## src/rtl/fpadd_mc.sv

```systemverilog
// fpadd_mc: multicycle IEEE-754 adder/subtractor with valid/ready on both sides.
// Define FPADD_RNE_EN for round-to-nearest-even; otherwise truncate and saturate on overflow.
module fpadd_mc #(
  parameter int EXP_W  = 8,
  parameter int FRAC_W = 23
) (
  input  logic                  clk,
  input  logic                  reset,
  input  logic                  in_valid,
  output logic                  in_ready,
  input  logic [EXP_W+FRAC_W:0] a,
  input  logic [EXP_W+FRAC_W:0] b,
  input  logic                  op,
  output logic                  out_valid,
  input  logic                  out_ready,
  output logic [EXP_W+FRAC_W:0] result,
  output logic [3:0]            flags
);
  localparam int W     = 1 + EXP_W + FRAC_W;
  localparam int M_W   = FRAC_W + 5;
  localparam int HID   = FRAC_W + 3;
  localparam int MAXSH = FRAC_W + 3;
  localparam int SH_W  = $clog2(M_W);
  localparam logic [EXP_W-1:0] EXP_ONES = '1;
  localparam logic [EXP_W-1:0] EXP_ONE  = {{(EXP_W-1){1'b0}}, 1'b1};
  localparam logic [EXP_W:0]   EXP_ONE_W = {{EXP_W{1'b0}}, 1'b1};
  localparam logic [W-1:0]     QNAN = {1'b0, EXP_ONES, 1'b1, {(FRAC_W-1){1'b0}}};

  typedef enum logic [2:0] {IDLE, ALIGN, ADD, NORM, ROUND, OUT} state_e;

  state_e           state_q, state_d;
  logic [W-1:0]     a_q, a_d, b_q, b_d;
  logic [M_W-1:0]   ma_q, ma_d, mb_q, mb_d;
  logic [EXP_W:0]   exp_q, exp_d;
  logic             sign_q, sign_d, sub_q, sub_d;
  logic [W-1:0]     result_q, result_d;
  logic [3:0]       flags_q, flags_d;

  // Operand decode and alignment, consumed in ALIGN.
  logic                sa, sb, a_nan, b_nan, a_inf, b_inf, a_zero, b_zero, is_nan, swap, big_s, lost;
  logic [EXP_W-1:0]    ea, eb, ea_eff, eb_eff, big_e, small_e, diff;
  logic [FRAC_W-1:0]   fa, fb;
  logic [M_W-1:0]      ma_in, mb_in, big_m, small_m, small_sh, aligned;
  logic [SH_W-1:0]     sh;

  assign {sa, ea, fa} = a_q;
  assign {sb, eb, fb} = b_q;
  assign a_nan   = (ea == EXP_ONES) && (fa != '0);
  assign b_nan   = (eb == EXP_ONES) && (fb != '0);
  assign a_inf   = (ea == EXP_ONES) && (fa == '0);
  assign b_inf   = (eb == EXP_ONES) && (fb == '0);
  assign a_zero  = (a_q[W-2:0] == '0);
  assign b_zero  = (b_q[W-2:0] == '0);
  assign is_nan  = a_nan || b_nan || (a_inf && b_inf && (sa != sb));
  assign ea_eff  = (ea == '0) ? EXP_ONE : ea;
  assign eb_eff  = (eb == '0) ? EXP_ONE : eb;
  assign ma_in   = {1'b0, ea != '0, fa, 3'b000};
  assign mb_in   = {1'b0, eb != '0, fb, 3'b000};
  assign swap    = b_q[W-2:0] > a_q[W-2:0];
  assign big_e   = swap ? eb_eff : ea_eff;
  assign small_e = swap ? ea_eff : eb_eff;
  assign big_m   = swap ? mb_in : ma_in;
  assign small_m = swap ? ma_in : mb_in;
  assign big_s   = swap ? sb : sa;
  assign diff    = big_e - small_e;
  assign sh      = (int'(diff) > MAXSH) ? SH_W'(MAXSH) : SH_W'(diff);
  assign small_sh = small_m >> sh;
  assign lost    = |(small_m & ~({M_W{1'b1}} << sh));
  assign aligned = {small_sh[M_W-1:1], small_sh[0] | lost};

  // Add/subtract and rounding datapath.
  logic [M_W-1:0]    sum;
  logic              inc, inexact, hid_r, res_zero;
  logic [FRAC_W+1:0] rnd;
  logic [EXP_W:0]    exp_r;
  logic [EXP_W-1:0]  exp_fld;

  assign sum = sub_q ? (ma_q - mb_q) : (ma_q + mb_q);

`ifdef FPADD_RNE_EN
  localparam logic [W-2:0] OVF_MAG = {EXP_ONES, {FRAC_W{1'b0}}};
  assign inc = ma_q[2] & (ma_q[1] | ma_q[0] | ma_q[3]);
`else
  localparam logic [EXP_W-1:0] EXP_MAXF = EXP_ONES - 1'b1;
  localparam logic [W-2:0]     OVF_MAG  = {EXP_MAXF, {FRAC_W{1'b1}}};
  assign inc = 1'b0;
`endif

  assign rnd      = {1'b0, ma_q[HID:3]} + {{(FRAC_W+1){1'b0}}, inc};
  assign exp_r    = rnd[FRAC_W+1] ? (exp_q + 1'b1) : exp_q;
  assign hid_r    = rnd[FRAC_W+1] | rnd[FRAC_W];
  assign exp_fld  = hid_r ? exp_r[EXP_W-1:0] : '0;
  assign inexact  = |ma_q[2:0];
  assign res_zero = ({exp_fld, rnd[FRAC_W-1:0]} == '0);

  always_comb begin
    // NOTE: every _d starts as its _q, so no branch below can leave a latch behind.
    state_d  = state_q;
    a_d      = a_q;
    b_d      = b_q;
    ma_d     = ma_q;
    mb_d     = mb_q;
    exp_d    = exp_q;
    sign_d   = sign_q;
    sub_d    = sub_q;
    result_d = result_q;
    flags_d  = flags_q;
    unique case (state_q)
      IDLE: if (in_valid) begin
        a_d     = a;
        b_d     = {b[W-1] ^ op, b[W-2:0]};
        state_d = ALIGN;
      end
      ALIGN: begin
        state_d = OUT;
        if (is_nan) begin
          result_d = QNAN;
          flags_d  = 4'b0100;
        end else if (a_inf) begin
          result_d = a_q;
          flags_d  = 4'b0000;
        end else if (b_inf) begin
          result_d = b_q;
          flags_d  = 4'b0000;
        end else if (a_zero && b_zero) begin
          result_d = {sa & sb, {(W-1){1'b0}}};
          flags_d  = 4'b1000;
        end else begin
          sign_d  = big_s;
          sub_d   = sa ^ sb;
          exp_d   = {1'b0, big_e};
          ma_d    = big_m;
          mb_d    = aligned;
          state_d = ADD;
        end
      end
      ADD: begin
        // A carry out renormalises right by one, keeping the dropped bit sticky.
        if (sum[M_W-1]) begin
          ma_d  = {1'b0, sum[M_W-1:2], sum[1] | sum[0]};
          exp_d = exp_q + 1'b1;
        end else begin
          ma_d  = sum;
        end
        state_d = NORM;
      end
      NORM: begin
        if (!ma_q[HID] && (ma_q != '0) && (exp_q > EXP_ONE_W)) begin
          ma_d  = ma_q << 1;
          exp_d = exp_q - 1'b1;
        end else begin
          state_d = ROUND;
        end
      end
      ROUND: begin
        state_d = OUT;
        if (ma_q == '0) begin
          result_d = '0;
          flags_d  = 4'b1000;
        end else if (exp_r >= {1'b0, EXP_ONES}) begin
          result_d = {sign_q, OVF_MAG};
          flags_d  = 4'b0011;
        end else begin
          result_d = {sign_q, exp_fld, rnd[FRAC_W-1:0]};
          flags_d  = {res_zero, 2'b00, inexact};
        end
      end
      OUT: if (out_ready) state_d = IDLE;
      default: state_d = IDLE;
    endcase
  end

  // NOTE: the datapath is reset along with the FSM so result and flags read zero out of reset.
  always_ff @(posedge clk or negedge reset) begin
    if (!reset) begin
      state_q  <= IDLE;
      a_q      <= '0;
      b_q      <= '0;
      ma_q     <= '0;
      mb_q     <= '0;
      exp_q    <= '0;
      sign_q   <= 1'b0;
      sub_q    <= 1'b0;
      result_q <= '0;
      flags_q  <= '0;
    end else begin
      // NOTE: non-blocking updates so every flop samples values from before the edge.
      state_q  <= state_d;
      a_q      <= a_d;
      b_q      <= b_d;
      ma_q     <= ma_d;
      mb_q     <= mb_d;
      exp_q    <= exp_d;
      sign_q   <= sign_d;
      sub_q    <= sub_d;
      result_q <= result_d;
      flags_q  <= flags_d;
    end
  end

  assign in_ready  = (state_q == IDLE);
  assign out_valid = (state_q == OUT);
  assign result    = result_q;
  assign flags     = flags_q;
endmodule

```

## config.mk

```make
export PLATFORM = ihp-sg13g2
export DESIGN_NAME = fpadd_mc
export DESIGN_NICKNAME = d
export VERILOG_FILES = /design/src/rtl/fpadd_mc.sv
export SDC_FILE = /design/constraint.sdc
export NUM_CORES = 1
export LEC_CHECK = 0
export BUFFER_PORTS_ARGS = -buffer_cell sg13g2_buf_2
export CAP_MARGIN = 20
export CORE_MARGIN = 24
export CORE_UTILIZATION = 45
export CTS_CLUSTER_DIAMETER = 100
export DETAILED_ROUTE_END_ITERATION = 6
export GPL_TIMING_DRIVEN = 0
export HOLD_SLACK_MARGIN = 0.1
export PLACE_DENSITY = 0.7
export SLEW_MARGIN = 30
export SYNTH_ARGS = -nofsm -noshare
export SYNTH_HDL_FRONTEND = slang
export SYNTH_SLANG_ARGS = --single-unit
```

## constraint.sdc

```tcl
create_clock -name clk -period 7.5 [get_ports clk]
set_input_delay 0.75 -clock clk [delete_from_list [all_inputs] [get_ports clk]]
set_output_delay 0.75 -clock clk [all_outputs]
set_load 0.02 [all_outputs]
```

==> results.json, run 1 <==
{
  "ctsResizeCount": 0,
  "gp_congestion": 0.543,
  "report.final.slew_viol_count": 0,
  "cpMostUsedCell": "buf_1",
  "vias": 16300,
  "start_util_pct": 45.6,
  "end_kind": "flip-flop",
  "drc_errors": 0,
  "syn-cell-area_sq_um": 27800,
  "tritoncts": "built",
  "drv_fanout": 1,
  "crit_path_start": "a_q[13]$_DFFE_PN0P_",
  "slew_headroom_pct": 77.7,
  "die_y_microns": 296,
  "finalNetCount": 2413,
  "firstDrtPassIters": 5,
  "clk_latency_ns": 0.39,
  "post-cts-setup-buffers": 0,
  "avgSynthCellArea_sq_um": 13.7,
  "clock.fmax_ghz": 0.217,
  "r2r-start": "a_q[13]$_DFFE_PN0P_",
  "synth_cell_types": 38,
  "placed_area_sq_um": 29900,
  "cp_data_arrival_time_ns": 4.84,
  "fin_crit_sh_pct": 61.3,
  "finalClockSkew_ns": 0.0122,
  "boundaryPins": 107,
  "h-tree-depth": 5,
  "synth_cells": 2030,
  "wl_per_cell_microns": 32.4,
  "cpPeakStageDelay_ns": 0.30,
  "clk_pin_slew_ns": 0.03,
  "grt_usage_pct": 11.1,
  "dieArea_sq_um": 87900,
  "grt_pass1_vias": 15600,
  "finalInstanceArea_sq_um": 31400,
  "drt-initial-drc-count": 1394,
  "rsz0062_at_grt": "no",
  "worstPathMaxFanout": 8,
  "start_kind": "flip-flop",
  "status": "complete, but fails checks",
  "wl_microns": 76200,
  "final_util_pct": 51.6,
  "areaGrowthSynthToFinish_pct": 13.2,
  "yosysWarnings": 1,
  "hold_start": "result[3]$_DFFE_PN0P_",
  "cts-hold-fix-buffers": 0,
  "worst_slew_pin_slew_ns": 0.559,
  "taps": 0,
  "cp_top_family": "buffers and inverters",
  "grt_pass1_wl_microns": 114000,
  "critPathKind": "reg -> reg",
  "hold_class": "reg -> reg",
  "synthFlopType": "dfrbpq_1",
  "avgViaCountPerCell": 6.93,
  "grt_overflow": 0,
  "seq_area_frac_synth_pct": 29.8,
  "finalHoldViolCount": 0,
  "antenna_found_initial": 0,
  "setup_viol": 0,
  "clockBufferDepth": 3,
  "cts_root_buf": "buf_8",
  "cts_made_buffers": 49,
  "grt_max_degree": 17,
  "io_buffers": 106,
  "dp_hpwl_microns": 61200,
  "ys_ff_latch": 169,
  "die_w_microns": 296,
  "clock_sinks": 169,
  "drive_gt1_share_pct": 11.7,
  "tns_ns": 0,
  "maxCapViolCount": 0,
  "diodes": 0,
  "final_antenna_net_count": 0,
  "cp_num_buf_inv": 14,
  "slowest_stage": "nor3_1",
  "syn-num-nets": 2099,
  "period_needed_ns": 4.60,
  "violations": "fanout limit",
  "cp.required_ns": 7.75,
  "core.rowCount": 65,
  "core_sq_um": 61000
}
[routing by layer]
layer / global-route usage, % / up-vias / routed length [microns]
Metal4: 0.812 / 26 / 6740
Metal3: 17.9 / 919 / 34300
Metal1: - / 7813 / -
Metal5: 0 / - / 219
Metal2: 26.5 / 7527 / 34900
[sequential cells by signal, indices dropped and copies added, names as in the netlist]
name and flops:
a_q 32, b_q 32, exp_q 9, flags 4, ma_q 28, mb_q 27, result 32, sign_q 1
state_q 3, sub_q 1
[stage by stage]
stage	instances	worst slack, ns	hold slack [ns]
4_1_cts	2350	3.06	0.281
3_5_place_dp	2292	3.12	0.273
5_1_grt	2351	2.68	0.290
3_3_place_gp	2136	4.00	0.269
6_report	2351	2.90	0.278
2_1_floorplan	2030	4.60	0.279
[cell usage in the layout, fill, tap and decap left out, types with 35 or more instances in the layout]
master and n:
buf_1 337, o21ai_1 225, nand2_1 202, dfrbpq_1 169, buf_2 161, nor2_1 144
a21oi_1 128, mux2_1 126, inv_1 99, xnor2_1 81, nand3_1 61, nor3_1 56
a22oi_1 48, a221oi_1 47, buf_8 43, nand2b_1 41, and2_1 39, nor2b_1 39
nand4_1 37, buf_4 37, a21o_1 36, nor4_1 35
[worst register-to-register path, stage by stage, from the launching register on]
cell,delay (ns)
dfrbpq_1,0.17
buf_2,0.08
buf_1,0.19
xor2_1,0.15
nor4_2,0.21
nand4_1,0.22
nor3_1,0.30
nand3b_1,0.19
and2_1,0.12
buf_4,0.09
nand2_1,0.04
buf_1,0.19
buf_2,0.17
buf_1,0.24
buf_2,0.16
buf_1,0.27
buf_1,0.21
buf_1,0.22
buf_2,0.14
buf_1,0.20
buf_2,0.16
buf_1,0.24
a21oi_1,0.23
o21ai_1,0.13
o21ai_1,0.09
o21ai_1,0.05
[layout make-up]
type	instances	area, sq um
Multi-Input combinational cell	1486	16300
Fill cell	3582	29500
Timing Repair Buffer	263	2100
Inverter	91	497
Clock inverter	9	49.0
Sequential cell	169	8280
Clock buffer	49	1500
Buffer	284	2670
[logic make-up after synthesis]
kind of cell / synth area share, %
DFF: 29.8
AOI/OAI and AO/OA: 17.7
buffers and inverters: 11.4
xor gates and xnor gates: 5.12
muxes: 12.3
and+or+nand+nor: 23.7
[path summary, 6_finish.rpt]
check	to	slack [ns]	cells past startpoint
max	ma_q[8]$_DFFE_PN0P_	2.90	25
min	result[3]$_DFFE_PN0P_	0.28	2
max reg2reg	ma_q[8]$_DFFE_PN0P_	2.90	25
min reg2reg	result[3]$_DFFE_PN0P_	0.28	2
max in group asynchronous	mb_q[9]$_DFFE_PN0P_	5.89	5
min in group asynchronous	ma_q[13]$_DFFE_PN0P_	0.94	3
[synthesized netlist by cell type (all sizes together), types with 10 or more instances]
cell | n | area, sq um
nand2b | 41 | 372
mux4 | 29 | 1100
inv | 91 | 497
xnor2 | 81 | 1180
mux2 | 127 | 2310
buf | 284 | 2670
xor2 | 17 | 247
and2 | 39 | 354
nand2 | 204 | 1490
o21ai | 225 | 2040
nor2 | 145 | 1060
and4 | 10 | 145
and3 | 13 | 165
nor3 | 58 | 541
a221oi | 47 | 682
nand3b | 14 | 178
nand3 | 61 | 553
a22oi | 48 | 521
nor2b | 39 | 354
nor4 | 41 | 512
nand4 | 37 | 403
or2 | 25 | 227
a21oi | 131 | 1200
a21o | 36 | 457
dfrbpq | 169 | 8280
Power of run 1 is left out: the tool's default activity adds up to more than one toggle a clock period on the data nets, which glitch-free logic cannot reach.
==> inputs of run 2 (changes only) <==
- PLACE_DENSITY: 0.7 -> 0.73
- clock period: 7.5 -> 3.9 ns (I/O delays scaled with it)
==> results.json, run 2 (synthesis gave the netlist of run 1 again) <==
{
  "hold_class": "in -> reg",
  "vias": 16400,
  "worst-r2r-cell-count": 24,
  "diodes": 0,
  "drv_fanout": 1,
  "setup_slack_ns": 0.113,
  "drt-initial-drc-count": 1431,
  "grt_overflow": 0,
  "cts_made_buffers": 49,
  "fin_crit_sh_pct": 97.1,
  "clk_pin_slew_ns": 0.03,
  "worst_hold_path.endpoint": "state_q[0]$_DFFE_PN0P_",
  "gp_congestion": 0.569,
  "start_util_pct": 45.6,
  "critPathKind": "reg -> reg",
  "io_buffers": 106,
  "tritoncts": "built",
  "fillCellCount": 3542,
  "grt_pass1_vias": 15700,
  "worst_slew_pin_slew_ns": 0.529,
  "areaGrowthSynthToFinish_pct": 14.4,
  "dp_hpwl_microns": 60800,
  "taps": 0,
  "slew_headroom_pct": 78.9,
  "maxCapViolCount": 0,
  "dieArea_sq_um": 87900,
  "antenna_found_initial": 0,
  "finalNetCount": 2439,
  "start_kind": "flip-flop",
  "finalClockSkew_ns": 0.0104,
  "regArea_sq_um": 8280,
  "cts-hold-fix-buffers": 0,
  "grt_usage_pct": 10.9,
  "core_sq_um": 61000,
  "clockBufferDepth": 3,
  "h-tree-depth": 5,
  "holdPathStages": 3,
  "die_w_microns": 296,
  "place_ws_ns": -0.476,
  "end_kind": "flip-flop",
  "layout_common_cells": "buf_1, o21ai_1, nand2_1, buf_2, dfrbpq_1",
  "grt_max_degree": 17,
  "avgViaCountPerCell": 6.92,
  "finalHoldViolCount": 0,
  "period_needed_ns": 3.79,
  "drive_gt1_share_pct": 13.5,
  "firstDrtPassIters": 5,
  "boundaryPins": 107,
  "final_common_cell": "buf_1",
  "multi_input_area_sq_um": 16400,
  "clk_latency_ns": 0.38,
  "placed_area_sq_um": 29900,
  "hold_start": "in_valid",
  "core.rowCount": 65,
  "wl_per_cell_microns": 32.1,
  "setup_viol": 0,
  "clock.fmax_ghz": 0.264,
  "final_antenna_net_count": 0,
  "timing.rr.end": "mb_q[9]$_DFFE_PN0P_",
  "finalInstanceArea_sq_um": 31800,
  "rsz0062_at_grt": "yes",
  "die_y_microns": 296,
  "cts_root_buf": "buf_8",
  "cp_data_arrival_time_ns": 4.03,
  "ff2ff_setup_slack_ns": 0.11,
  "clock_sinks": 169,
  "grt_pass1_wl_microns": 113000,
  "cp.required_ns": 4.14,
  "drc_errors": 0,
  "wl_microns": 76300,
  "violations": "fanout limit",
  "status": "complete, but fails checks",
  "r2r-start": "a_q[13]$_DFFE_PN0P_",
  "worstPathMaxFanout": 8,
  "report.final.slew_viol_count": 0
}
## run 2: changes by cell type in the layout (fill, tap and decap cells not counted), sizes merged
cell / previous run / this run
buf: 596 / 622
## run 2: per-stage QoR
step | hold WS [ns] | setup TNS (ns) | utilization [%] | instances
after floorplan | 0.279 | 0 | - | 2030
after detailed placement | 0.272 | -6.17 | 49.0 | 2293
final | 0.196 | 0 | 52.1 | 2377
after CTS | 0.143 | 0 | 51.7 | 2357
after global placement | 0.268 | 0 | 47.1 | 2136
after global routing | 0.143 | -0.295 | 52.1 | 2377
## run 2: metal layers
layer / part of all wire (%) / vias up / GRT usage (%) / wire (microns)
Metal5: 0.78 / - / 0.116 / 599
Metal4: 9.6 / 53 / 0.904 / 7360
Metal3: 45 / 1072 / 17.8 / 34100
Metal2: 45 / 7448 / 25.7 / 34300
Metal1: - / 7867 / - / -
## run 2: area by class of cell
type	instances	share of cell area [%]
Multi-Input combinational cell	1486	51.6
Sequential cell	169	26.1
Buffer	283	8.39
Timing Repair Buffer	290	7.49
Clock buffer	49	4.73
Inverter	91	1.56
Clock inverter	9	0.154
## run 2: worst max-delay path by stage
stage,start,endpoint
finish,a_q[13]$_DFFE_PN0P_,mb_q[9]$_DFFE_PN0P_
detailed placement,a_q[24]$_DFFE_PN0P_,ma_q[8]$_DFFE_PN0P_
global route,a_q[24]$_DFFE_PN0P_,mb_q[8]$_DFFE_PN0P_
floorplan,mb_q[4]$_DFFE_PN0P_,ma_q[24]$_DFFE_PN0P_
CTS,a_q[24]$_DFFE_PN0P_,mb_q[0]$_DFFE_PN0P_
global placement,a_q[13]$_DFFE_PN0P_,mb_q[8]$_DFFE_PN0P_
## run 2: repair_timing
item,CTS,global route
setup buffers,6,20
setup endpoints to repair,39,56
pin swaps,7,12
cloned,0,0
endpoints found under the hold margin,0,0
gates resized for setup,16,31
## run 2: worst max-delay path: stages, from the launching register on
cell	delay, ns
dfrbpq_1	0.17
buf_2	0.08
buf_1	0.19
xor2_1	0.12
nor4_2	0.18
nand4_1	0.13
buf_2	0.11
nor3_2	0.15
nand3b_1	0.15
nand2_2	0.06
buf_4	0.12
or4_1	0.11
nand4_1	0.21
a221oi_1	0.28
xor2_1	0.18
buf_2	0.11
and4_1	0.13
buf_2	0.11
buf_4	0.12
buf_2	0.16
buf_2	0.14
buf_1	0.20
mux2_1	0.21
a22oi_1	0.13
a22oi_1	0.08
Power of run 2 is left out for the same reason.
